`src/rtl/accum_warp_looper_sequencer_pkg.sv`:
```
// Shared sizing, types and helpers for the accumulate-warp loop sequencer.
// Latency: n/a (types and constants only).
// Backpressure: n/a.
package accum_warp_looper_sequencer_pkg;

    localparam int WORK_BW = 4;                    // loop counter / boundary width
    localparam int VDIM    = 2;                    // dims per loop level, VDIM-1 innermost
    localparam int N_ICFG  = 7;                    // number of config slots
    localparam int NCFG_BW = $clog2(N_ICFG + 1);   // config id width

    typedef logic [WORK_BW-1:0] work_t;
    typedef work_t [VDIM-1:0]   vec_t;
    typedef logic [NCFG_BW-1:0] id_t;

    typedef enum logic {
        IDLE = 1'b0,
        RUN  = 1'b1
    } state_t;

    // A job with any zero-length dimension has an empty iteration space.
    function automatic logic any_zero(input vec_t v);
        logic z;
        z = 1'b0;
        for (int d = 0; d < VDIM; d++) begin
            if (v[d] == '0) begin
                z = 1'b1;
            end
        end
        return z;
    endfunction

endpackage

```
`src/rtl/accum_warp_looper_sequencer_if.sv`:
```
// Job (src) and tuple (dst) buses of the loop sequencer.
// Latency: n/a (wiring only).
// Backpressure: src_rdy/src_ack and dst_rdy/dst_ack; transfer when both high.
// Ports: master = job producer / tuple consumer, slave = sequencer.
interface accum_warp_looper_sequencer_if;
    import accum_warp_looper_sequencer_pkg::*;

    // job side
    logic  src_rdy;
    logic  src_ack;
    id_t   i_id;
    vec_t  i_bend;
    vec_t  i_aend;

    // tuple side
    logic  dst_rdy;
    logic  dst_ack;
    id_t   o_id;
    vec_t  o_bofs;
    vec_t  o_aofs;
    logic  o_retire;
    logic  o_islast;

    modport master (
        output src_rdy, i_id, i_bend, i_aend, dst_ack,
        input  src_ack, dst_rdy, o_id, o_bofs, o_aofs, o_retire, o_islast
    );

    modport slave (
        input  src_rdy, i_id, i_bend, i_aend, dst_ack,
        output src_ack, dst_rdy, o_id, o_bofs, o_aofs, o_retire, o_islast
    );

endinterface

```
`src/rtl/accum_warp_looper_sequencer_nd_loop_counter.sv`:
```
// Multi-dimensional wrapping counter; innermost dim (VDIM-1) advances first.
// Latency: count updates the cycle after i_inc; o_last is combinational on the count.
// Backpressure: none; i_clear has priority over i_inc.
// Ports: i_end exclusive per-dim end, o_cnt current count, o_last = all dims at end-1.
module nd_loop_counter
    import accum_warp_looper_sequencer_pkg::*;
(
    input  logic clk,
    input  logic rst_n,
    input  vec_t i_end,
    input  logic i_clear,
    input  logic i_inc,
    output vec_t o_cnt,
    output logic o_last
);

    localparam work_t ONE = work_t'(1);

    vec_t             cnt_q;
    vec_t             cnt_nxt;
    logic [VDIM-1:0]  at_end;
    logic             carry;

    // Ripple carry from innermost to outermost; a dim at end-1 wraps to 0
    // and passes the increment outward, otherwise it absorbs it.
    always_comb begin
        cnt_nxt = cnt_q;
        at_end  = '0;
        carry   = i_inc;
        for (int d = VDIM - 1; d >= 0; d--) begin
            at_end[d] = (cnt_q[d] == (i_end[d] - ONE));
            if (carry) begin
                if (at_end[d]) begin
                    cnt_nxt[d] = '0;
                end else begin
                    cnt_nxt[d] = cnt_q[d] + ONE;
                    carry      = 1'b0;
                end
            end
        end
    end

    always_ff @(posedge clk or negedge rst_n) begin
        if (!rst_n) begin
            cnt_q <= '0;
        end else if (i_clear) begin
            cnt_q <= '0;
        end else begin
            cnt_q <= cnt_nxt;
        end
    end

    assign o_cnt  = cnt_q;
    assign o_last = &at_end;

endmodule

```
`src/rtl/accum_warp_looper_sequencer.sv`:
```
// Walks the nested block x accum loop space of one job, one tuple per dst handshake.
// Latency: first tuple the cycle after job accept; next tuple the cycle after each ack.
// Backpressure: tuple held stable while dst_ack low; src_ack low while a job is running.
// Ports: i_clk, i_rst_n (async active-low); bus.slave carries the src job and dst tuple handshakes.
module accum_warp_looper_sequencer
    import accum_warp_looper_sequencer_pkg::*;
(
    input  logic                          i_clk,
    input  logic                          i_rst_n,
    accum_warp_looper_sequencer_if.slave  bus
);

    state_t state;
    logic   dst_rdy_q;
    id_t    id_q;
    vec_t   bend_q;
    vec_t   aend_q;

    logic   accept;
    logic   xfer;
    logic   a_last;
    logic   b_last;
    logic   job_done;

    // Jobs are only taken while idle; src_ack follows src_rdy there.
    assign accept   = bus.src_rdy & (state == IDLE);
    assign xfer     = bus.dst_ack & dst_rdy_q;
    assign job_done = xfer & a_last & b_last;

    nd_loop_counter u_aofs (
        .clk     (i_clk),
        .rst_n   (i_rst_n),
        .i_end   (aend_q),
        .i_clear (accept),
        .i_inc   (xfer),
        .o_cnt   (bus.o_aofs),
        .o_last  (a_last)
    );

    // Block offsets step only when the accum space has been fully walked.
    nd_loop_counter u_bofs (
        .clk     (i_clk),
        .rst_n   (i_rst_n),
        .i_end   (bend_q),
        .i_clear (accept),
        .i_inc   (xfer & a_last),
        .o_cnt   (bus.o_bofs),
        .o_last  (b_last)
    );

    always_ff @(posedge i_clk or negedge i_rst_n) begin
        if (!i_rst_n) begin
            state     <= IDLE;
            dst_rdy_q <= 1'b0;
            id_q      <= '0;
            bend_q    <= '0;
            aend_q    <= '0;
        end else begin
            case (state)
                IDLE: begin
                    if (accept) begin
                        id_q   <= bus.i_id;
                        bend_q <= bus.i_bend;
                        aend_q <= bus.i_aend;
                        // Empty jobs are consumed silently.
                        if (!any_zero(bus.i_bend) && !any_zero(bus.i_aend)) begin
                            state     <= RUN;
                            dst_rdy_q <= 1'b1;
                        end
                    end
                end
                RUN: begin
                    if (job_done) begin
                        state     <= IDLE;
                        dst_rdy_q <= 1'b0;
                    end
                end
                default: begin
                    state     <= IDLE;
                    dst_rdy_q <= 1'b0;
                end
            endcase
        end
    end

    assign bus.src_ack  = accept;
    assign bus.dst_rdy  = dst_rdy_q;
    assign bus.o_id     = id_q;
    // Flags are qualified by dst_rdy so stale latched ends cannot raise them while idle.
    assign bus.o_retire = dst_rdy_q & a_last;
    assign bus.o_islast = dst_rdy_q & a_last & b_last;

endmodule
```
`src/flat_wrapper.sv`:
```
// flat-port wrapper written by rule: the top's interface ports become plain ports
module accum_warp_looper_sequencer_flat import accum_warp_looper_sequencer_pkg::*;
  (i_clk, i_rst_n, bus_src_rdy, bus_i_id, bus_i_bend, bus_i_aend, bus_dst_ack, bus_src_ack, bus_dst_rdy, bus_o_id, bus_o_bofs, bus_o_aofs, bus_o_retire, bus_o_islast);
  accum_warp_looper_sequencer_if bus_i ();
  input  logic i_clk;
  input  logic i_rst_n;
  input wire logic [$bits(bus_i.src_rdy)-1:0] bus_src_rdy;
  input wire logic [$bits(bus_i.i_id)-1:0] bus_i_id;
  input wire logic [$bits(bus_i.i_bend)-1:0] bus_i_bend;
  input wire logic [$bits(bus_i.i_aend)-1:0] bus_i_aend;
  input wire logic [$bits(bus_i.dst_ack)-1:0] bus_dst_ack;
  output wire logic [$bits(bus_i.src_ack)-1:0] bus_src_ack;
  output wire logic [$bits(bus_i.dst_rdy)-1:0] bus_dst_rdy;
  output wire logic [$bits(bus_i.o_id)-1:0] bus_o_id;
  output wire logic [$bits(bus_i.o_bofs)-1:0] bus_o_bofs;
  output wire logic [$bits(bus_i.o_aofs)-1:0] bus_o_aofs;
  output wire logic [$bits(bus_i.o_retire)-1:0] bus_o_retire;
  output wire logic [$bits(bus_i.o_islast)-1:0] bus_o_islast;
  assign bus_i.src_rdy = bus_src_rdy;
  assign bus_i.i_id = bus_i_id;
  assign bus_i.i_bend = bus_i_bend;
  assign bus_i.i_aend = bus_i_aend;
  assign bus_i.dst_ack = bus_dst_ack;
  assign bus_src_ack = bus_i.src_ack;
  assign bus_dst_rdy = bus_i.dst_rdy;
  assign bus_o_id = bus_i.o_id;
  assign bus_o_bofs = bus_i.o_bofs;
  assign bus_o_aofs = bus_i.o_aofs;
  assign bus_o_retire = bus_i.o_retire;
  assign bus_o_islast = bus_i.o_islast;
  accum_warp_looper_sequencer u_core (.i_clk(i_clk), .i_rst_n(i_rst_n), .bus(bus_i));
endmodule
```
`config.mk`:
```
export PLATFORM = ihp-sg13g2
export DESIGN_NAME = accum_warp_looper_sequencer_flat
export DESIGN_NICKNAME = d
export VERILOG_FILES = /design/src/rtl/accum_warp_looper_sequencer_pkg.sv /design/src/rtl/accum_warp_looper_sequencer_if.sv /design/src/rtl/accum_warp_looper_sequencer_nd_loop_counter.sv /design/src/rtl/accum_warp_looper_sequencer.sv /design/src/flat_wrapper.sv
export SDC_FILE = /design/constraint.sdc
export NUM_CORES = 1
export LEC_CHECK = 0
export BUFFER_PORTS_ARGS = -buffer_cell sg13g2_buf_2
export CORE_MARGIN = 25
export CORE_UTILIZATION = 25
export DETAILED_ROUTE_END_ITERATION = 8
export PLACE_DENSITY = 0.55
export SYNTH_ARGS = -nofsm -noshare
export SYNTH_HDL_FRONTEND = slang
export SYNTH_SLANG_ARGS = --single-unit
```
`constraint.sdc`:
```
create_clock -name i_clk -period 1.45 [get_ports i_clk]
set_clock_uncertainty 0.15 [all_clocks]
set_input_delay 0.0725 -clock i_clk [delete_from_list [all_inputs] [get_ports i_clk]]
set_output_delay 0.0725 -clock i_clk [all_outputs]
set_load 0.02 [all_outputs]
```
==> results of run 1 <==
## final timing paths
check / startpoint / cells after the start / to
worst max-delay path: u_core.aend_q[2] / 7 / bus_o_islast
worst min-delay path: u_core.state / 1 / u_core.bus.dst_rdy
worst max register to register: u_core.aend_q[2] / 8 / u_core.u_bofs.o_cnt[0]
worst min register to register: u_core.state / 1 / u_core.bus.dst_rdy
max in group asynchronous: i_rst_n / 4 / u_core.u_bofs.o_cnt[0]
min in group asynchronous: i_rst_n / 2 / u_core.bend_q[1]
## cell usage in the layout, fill, tap and decap left out, types with 7 or more instances in the layout
cell type,instances
dfrbpq_1,28
nand2_1,11
inv_1,10
o21ai_1,26
nand3_1,9
buf_2,51
buf_4,9
dfrbpq_2,9
nand2b_1,8
mux2_1,21
dlygate4sd3_1,21
buf_1,41
nor2_1,17
nor2b_1,7
## power breakdown
group,switching (W),internal (W)
Sequential,0.0000341,0.00148
Combinational,0.000273,0.000237
Clock,0.000245,0.000264
Total,0.000552,0.00198
## critical path, delay by kind of cell, from the launching register on
| family | cells | cell delay [ns] |
|---|---|---|
| xor gates and xnor gates | 1 | 0.13 |
| DFF | 1 | 0.19 |
| buffers and inverters | 1 | 0.09 |
| and+or+nand+nor | 4 | 0.55 |
| AOI/OAI and AO/OA | 1 | 0.09 |
## layout make-up
| class | count | area, um2 | area share |
|---|---|---|---|
| inverters | 7 | 38.1 | 0.00756 |
| flip-flops and latches | 37 | 1830 | 0.363 |
| clock buffers | 13 | 160 | 0.0317 |
| clock inverters | 3 | 16.3 | 0.00324 |
| repair buffers | 113 | 1170 | 0.232 |
| multi-input cells | 161 | 1830 | 0.363 |
## state kept, by name (all words and copies together), names as in the netlist
name,count
u_core.bend_q,8
u_core.bus.dst_rdy,1
u_core.u_aofs.o_cnt,8
u_core.u_bofs.o_cnt,8
u_core.bus.o_id,3
u_core.state,1
u_core.aend_q,8
## timing repair
action / in CTS / in global routing
hold buffers: 21 / 0
hold endpoints to repair: 24 / 0
resized for setup: 15 / 18
setup buffers: 10 / 2
setup endpoints to repair: 14 / 16
pin swaps: 18 / 13
## metrics by stage
step	instance area, um2	instances	total power, W
after detailed placement	4270	286	0.00198
after global placement	4270	286	0.00197
after CTS	4940	332	0.00255
after global routing	5040	334	0.00266
final	5040	334	0.00253
after floorplan	3630	209	0.00178
## cell families after synthesis
group	Yosys count
XOR/XNOR	11
AO/OA/AOI/OAI	39
multiplexers	21
flip-flops	37
buffers and inverters	11
AND/OR/NAND/NOR	90
## per-layer routing
| layer | wire (um) | share of wire |
|---|---|---|
| Metal2 | 4360 | 0.52 |
| Metal3 | 3970 | 0.47 |
| Metal4 | 63 | 0.0075 |
| Metal5 | 0 | 0 |
==> results.yml, run 1 <==
cts:
  path_clk_slew_ns: 0.04
  clock_latency_ns: 0.22
  cts-root-buf: "buf_4"
  ctsLongestPathBuffers: 2
  cts_buffers: 9
  cts_sinks: 37
  cts_tree: "done"
  htree_levels: 3
die:
  io_pins: 46
  die_y_um: 170
  die_x_um: 170
  start_util: 0.259
  dieArea_um2: 29000
  n_tap_cell: 0
  core_area_um2: 14000
  fp-row-count: 31
synth:
  yosysMostFrequentCell: "dfrbpq_1"
  synth-compound-area-share: 0.103
  avgSynthCellArea_um2: 17.3
  synth.area.mux_share: 0.105
  synthSimpleGateAreaFrac: 0.229
  synth_area_um2: 3620
  syn_inst: 209
  synth_ff_type: "dfrbpq_1"
  synth_common_cells: "37 x dfrbpq_1, 26 x o21ai_1, 22 x nor2_1"
  synth.top_cell.area_share: 0.500
  yosysTopAreaCell: "dfrbpq_1"
  ys_seq_area_frac: 0.500
  synth_comb_area_leader: "simple AND/OR/NAND/NOR gates"
  synth.ff_latch_count: 37
  synth_xor_area_frac: 0.0441
  syn-num-nets: 232
  synth.area.top_cells: "dfrbpq_1 50%, mux2_1 11%, o21ai_1 6.5%"
  ys_types: 30
  yosys_warnings: 1
min_path:
  hold_class: "register to register"
timing:
  layout_min_cycle_time_ns: 1.50
  rsz0062_at_grt: "yes"
  worst_slack_ns: -0.0461
  setup_violations: 6
  fin_crit_sh: 1.03
  max_freq_ghz: 0.668
  hold_viol: 0
  fin_tns_setup_ns: -0.129
  worst_slew_pin_slew_ns: 0.264
  drv_fanout: 0
  slew_violations: 0
  worst_hold_slack_ns: 0.130
  maxSlewHeadroom: 0.895
setup_path:
  path_cells: "xnor2_1, nor4_2, a221oi_1, nor2_2, and3_2, and3_1, buf_8"
  slowest_delay_ns: 0.19
  r2r_slack_ns: -0.03
  cp-end-kind: "output pin"
  slowest_stage: "dfrbpq_2"
  required_ns: 1.23
  cp-start-kind: "register"
  crit_type: "register to output pin"
  crit_fanout: 3
  arrival_ns: 1.27
detailed_routing:
  vias: 1852
  avgRoutedWirePerCell_um: 25.1
  dr.pass1.iters: 4
  drt_iter0_drc: 62
  vias_per_cell: 5.54
  drt_wl_total_mm: 8.40
  drcViolationCount: 0
  ant_nets: 0
place:
  port_buffers: 45
  place_hpwl_mm: 6.51
  preCtsSetupSlack_ns: -0.0571
  gp_congestion: 0.527
global_route:
  grt_use_metal3: 0.0693
  grtUsageTotal: 0.0402
  grt_max_degree: 9
  grt_pass1_vias: 1976
  grt_pass1_wl_mm: 12.8
  metal4_usage: 0
  metal2_usage: 0.0941
  top_usage_layer: "Metal2"
  gr-total-overflow: 0
  antenna_found_initial: 0
job:
  cap_violations: 0
outcome:
  violations: "negative setup slack"
  status: "complete, but fails checks"
power_and_ir_drop:
  p_per_area_nw_per_um2: 502
  power.leakage_nw: 583
  ir_drop_uv: 5120
layout:
  fin_util: 0.360
  fin_nets: 352
  final.fill_count: 928
  diodes: 0
  drive_gt1_frac: 0.278
  area_growth_pct: 39.2
Note: power is estimated with default switching activity, not from simulation.
==> inputs of run 2 (changes only) <==
Settings changed: CORE_ASPECT_RATIO set to 1.2, GPL_ROUTABILITY_DRIVEN set to 1.
==> results.yml, run 2 (synthesis results as in run 1) <==
layout:
  fin_cells: 329
  drive_gt1_frac: 0.289
  area_growth_pct: 40.7
  final_cell_area_um2: 5100
  final_cell_mix: "47 x buf_2, 32 x buf_1, 27 x dfrbpq_1, 26 x o21ai_1"
  fin_util: 0.362
  fin_nets: 348
  diodes: 0
  final_common_cell: "buf_2"
power_and_ir_drop:
  p_sw_w: 0.000545
  combPwrFrac: 0.196
  p_per_area_nw_per_um2: 496
  swShare: 0.215
  seqPwrFrac: 0.604
  clkPwrFrac: 0.200
  ir_drop_uv: 4400
  p_int_w: 0.00198
  power.leakage_nw: 591
global_route:
  grt_max_degree: 9
  grtUsageTotal: 0.0404
  antenna_found_initial: 0
  grt_pass1_vias: 2023
  grt_pass1_wl_mm: 12.9
  gr-total-overflow: 0
setup_path:
  r2r_start: "u_core.aend_q[2]"
  arrival_ns: 1.26
  required_ns: 1.23
  crit_type: "register to output pin"
  rr_worst_depth: 10
  r2r_end: "u_core.u_bofs.o_cnt[0]"
  crit_fanout: 5
  cp-end-kind: "output pin"
  cp-start-kind: "register"
  r2r_slack_ns: -0.02
die:
  fp-row-count: 34
  core_area_um2: 14100
  die_y_um: 182
  dieArea_um2: 29100
  n_tap_cell: 0
  die_x_um: 160
  start_util: 0.258
  io_pins: 46
timing:
  worst_slew_pin_slew_ns: 0.218
  worst_hold_slack_ns: 0.0822
  max_freq_ghz: 0.674
  worst_slack_ns: -0.0336
  slew_violations: 0
  drv_fanout: 0
  setup_violations: 5
  layout_min_cycle_time_ns: 1.48
  rsz0062_at_grt: "yes"
  fin_tns_setup_ns: -0.0900
  fin_crit_sh: 1.02
  maxSlewHeadroom: 0.913
  hold_viol: 0
detailed_routing:
  wl_metal2_mm: 4.62
  metal3_length_mm: 3.48
  vias_per_cell: 5.56
  avgRoutedWirePerCell_um: 25.0
  drt_iter0_drc: 70
  drt_wl_total_mm: 8.24
  vias: 1828
  highest_layer: "Metal4"
  ant_nets: 0
  wl_metal4_um: 136
  drcViolationCount: 0
  dr.pass1.iters: 4
cts:
  cts_buffers: 9
  cts-root-buf: "buf_4"
  path_clk_slew_ns: 0.04
  cts_tree: "done"
  clock_latency_ns: 0.23
  ctsLongestPathBuffers: 2
  htree_levels: 3
  cts_sinks: 37
min_path:
  hp-start: "bus_src_rdy"
  hold_path_depth: 5
  hold_class: "input port to register"
  worstHoldEndpoint: "u_core.u_aofs.o_cnt[1]"
job:
  cap_violations: 0
outcome:
  status: "complete, but fails checks"
  violations: "negative setup slack"
place:
  place_inst: 282
  placed_area_um2: 4300
  place_hpwl_mm: 6.35
  port_buffers: 45
  gp_congestion: 0.509
## run 2: changes by cell type in the layout (fill, tap and decap cells not counted), moves of 3 or more
| cell | previous run | this run |
|---|---|---|
| buf_1 | 41 | 32 |
| buf_2 | 51 | 47 |
| buf_4 | 9 | 12 |
| buf_8 | 4 | 8 |
| nor3_1 | 1 | 4 |
| nor3_2 | 6 | 3 |
## run 2: metal layers
layer,vias to the layer above,GRT usage
Metal5,-,0
Metal2,801,0.102
Metal4,0,0
Metal3,15,0.0636
Metal1,1012,-
## run 2: how the worst max path moves through the flow
stage / start / end / slack (ns) / depth (start not counted)
finish: u_core.aend_q[1] / bus_o_islast / -0.03 / 6
global route: u_core.aend_q[2] / bus_o_islast / -0.17 / 7
CTS: u_core.u_aofs.o_cnt[2] / bus_o_islast / -0.07 / 7
detailed placement: u_core.aend_q[5] / u_core.u_aofs.o_cnt[5] / -0.05 / 8
global placement: u_core.aend_q[5] / u_core.u_aofs.o_cnt[4] / -0.04 / 8
floorplan: u_core.u_bofs.o_cnt[7] / u_core.u_bofs.o_cnt[3] / 0.004 / 7
## run 2: power groups by stage
| stage | Sequential, W | Combinational, W | Clock [W] |
|---|---|---|---|
| after floorplan | 0.00160 | 0.000179 | 0 |
| after global placement | 0.00155 | 0.000409 | 0 |
| after detailed placement | 0.00155 | 0.000413 | 0 |
| after CTS | 0.00153 | 0.000494 | 0.000524 |
| after global routing | 0.00153 | 0.000559 | 0.000569 |
| final | 0.00153 | 0.000497 | 0.000506 |
## run 2: worst max-delay path, stage by stage (launching register included)
cell      delay [ns]
dfrbpq_1        0.22
nor4_1          0.19
a221oi_1        0.14
nor2_2          0.08
and3_2          0.16
and3_1          0.15
buf_8           0.09
## run 2: repair_timing
| action | CTS | global route |
|---|---|---|
| pin swaps | 15 | 16 |
| endpoints found under the hold margin | 22 | 0 |
| hold buffers | 21 | 0 |
| resized for setup | 16 | 20 |
| setup buffers | 8 | 5 |
| setup endpoints to repair | 10 | 19 |
## run 2: final cells by class
class	instances	area, um2
multi-input combinational	161	1800
timing repair buffer	109	1260
clock buffer	12	152
sequential	37	1830
fill	914	8970
clock inverter	3	16.3
inverter	7	38.1
## run 2: stage by stage
stage	setup slack, ns	total power (W)
floorplan	0.00442	0.00178
global placement	-0.0405	0.00195
detailed placement	-0.0468	0.00196
CTS	-0.0667	0.00254
global route	-0.166	0.00266
finish	-0.0336	0.00253
==> inputs of run 3 (changes only) <==
Settings changed: PLACE_DENSITY 0.55 to 0.53, SLEW_MARGIN set to 5.
Clock period 1.45 ns to 1.93 ns, I/O delays scaled along.
==> results.yml, run 3 (synthesis results as in run 1) <==
die:
  dieArea_um2: 29100
  n_tap_cell: 0
  fp-row-count: 34
  die_y_um: 182
  start_util: 0.258
  io_pins: 46
  die_x_um: 160
  core_area_um2: 14100
layout:
  drive_gt1_frac: 0.203
  fin_cells: 295
  area_growth_pct: 26.5
  fin_nets: 317
  final_cell_area_um2: 4580
  diodes: 0
  final_common_cell: "buf_2"
  final_cell_mix: "45 x buf_2, 37 x dfrbpq_1, 26 x o21ai_1"
power_and_ir_drop:
  p_per_area_nw_per_um2: 398
  p_sw_w: 0.000396
  swShare: 0.217
  seqPwrFrac: 0.637
  clkPwrFrac: 0.197
  ir_drop_uv: 3390
  p_int_w: 0.00143
  power.leakage_nw: 612
  combPwrFrac: 0.166
timing:
  max_freq_ghz: 0.574
  setup_violations: 0
  fin_crit_sh: 0.903
  hold_viol: 0
  maxSlewHeadroom: 0.863
  layout_min_cycle_time_ns: 1.74
  fin_tns_setup_ns: 0
  worst_slack_ns: 0.188
  worst_slew_pin_slew_ns: 0.345
  worst_hold_slack_ns: 0.124
  drv_fanout: 0
  slew_violations: 0
  rsz0062_at_grt: "no"
cts:
  cts-root-buf: "buf_4"
  ctsLongestPathBuffers: 2
  cts_buffers: 9
  cts_setup_buffers: 0
  htree_levels: 3
  cts_sinks: 37
  cts_tree: "done"
  path_clk_slew_ns: 0.04
  clock_latency_ns: 0.23
setup_path:
  cp-start-kind: "register"
  r2r_end: "u_core.u_bofs.o_cnt[2]"
  slowest_stage: "nor3_1"
  arrival_ns: 1.50
  cp-end-kind: "output pin"
  required_ns: 1.68
  slowest_delay_ns: 0.28
  path_cells: "or3_1, and4_1, nor3_1, nor2_2, and3_1, and3_1, buf_2"
  endpoint: "bus_o_islast"
  r2r_slack_ns: 0.29
  rr_worst_depth: 7
  crit_type: "register to output pin"
  crit_fanout: 6
  startpoint: "u_core.aend_q[5]"
  r2r_start: "u_core.aend_q[5]"
  cpMostUsedCell: "and3_1"
global_route:
  grt_pass1_vias: 1887
  grtUsageTotal: 0.0381
  gr-total-overflow: 0
  grt_pass1_wl_mm: 12.1
  antenna_found_initial: 0
  grt_max_degree: 9
detailed_routing:
  vias_per_cell: 5.93
  avgRoutedWirePerCell_um: 26.8
  drcViolationCount: 0
  drt_wl_total_mm: 7.91
  dr.pass1.iters: 4
  drt_iter0_drc: 91
  vias: 1749
  ant_nets: 0
place:
  place_hpwl_mm: 6.07
  placed_area_um2: 4090
  gp_congestion: 0.501
  place_inst: 262
  port_buffers: 45
  preCtsSetupSlack_ns: 0.338
outcome:
  status: "complete, no violations"
job:
  cap_violations: 0
min_path:
  hold_class: "input port to register"
run 3: layout make-up:
cell class / instances / area [um2]
Inverter: 7 / 38.1
Multi-Input combinational cell: 161 / 1750
Clock inverter: 3 / 16.3
Clock buffer: 9 / 131
Fill cell: 939 / 9480
Timing Repair Buffer: 78 / 838
Sequential cell: 37 / 1810
run 3: worst min-delay path by stage:
stage | start | to | slack, ns | depth (start not counted)
5_1_grt | u_core.state | u_core.bus.dst_rdy | 0.14 | 1
4_1_cts | bus_src_rdy | u_core.u_aofs.o_cnt[6] | 0.12 | 4
2_1_floorplan | i_rst_n | u_core.aend_q[0] | 0.04 | 0
6_report | bus_src_rdy | u_core.u_aofs.o_cnt[6] | 0.12 | 4
3_3_place_gp | u_core.state | u_core.bus.dst_rdy | 0.12 | 1
3_5_place_dp | u_core.state | u_core.bus.dst_rdy | 0.12 | 1
run 3: critical path, delay by kind of cell (launching register included):
family	cells	cell delay, ns
buf+inv	1	0.10
flops	1	0.21
simple gates	6	0.96
run 3: metal layers:
layer / part of all wire / wire, um / global-route usage / vias up
Metal5: 0 / 0 / 0 / -
Metal3: 0.45 / 3580 / 0.0623 / 21
Metal4: 0.029 / 230 / 0 / 0
Metal1: - / - / - / 941
Metal2: 0.52 / 4100 / 0.0937 / 787
run 3: repair_timing:
action / in CTS / in global routing
setup endpoints to repair: 0 / 1
gates resized for setup: 0 / 1
hold buffers: 21 / 0
hold endpoints to repair: 24 / 0
run 3: stage by stage:
stage	utilization	power (W)
final	0.326	0.00182
after global routing	0.326	0.00191
after CTS	0.326	0.00184
after detailed placement	0.291	0.00146
after global placement	0.291	0.00146
after floorplan	-	0.00133
run 3: power groups by stage:
stage	Sequential [W]	Clock (W)	Combinational (W)
2_1_floorplan	0.00120	0	0.000134
3_3_place_gp	0.00117	0	0.000282
3_5_place_dp	0.00118	0	0.000280
4_1_cts	0.00116	0.000372	0.000308
5_1_grt	0.00117	0.000402	0.000334
6_report	0.00116	0.000359	0.000303
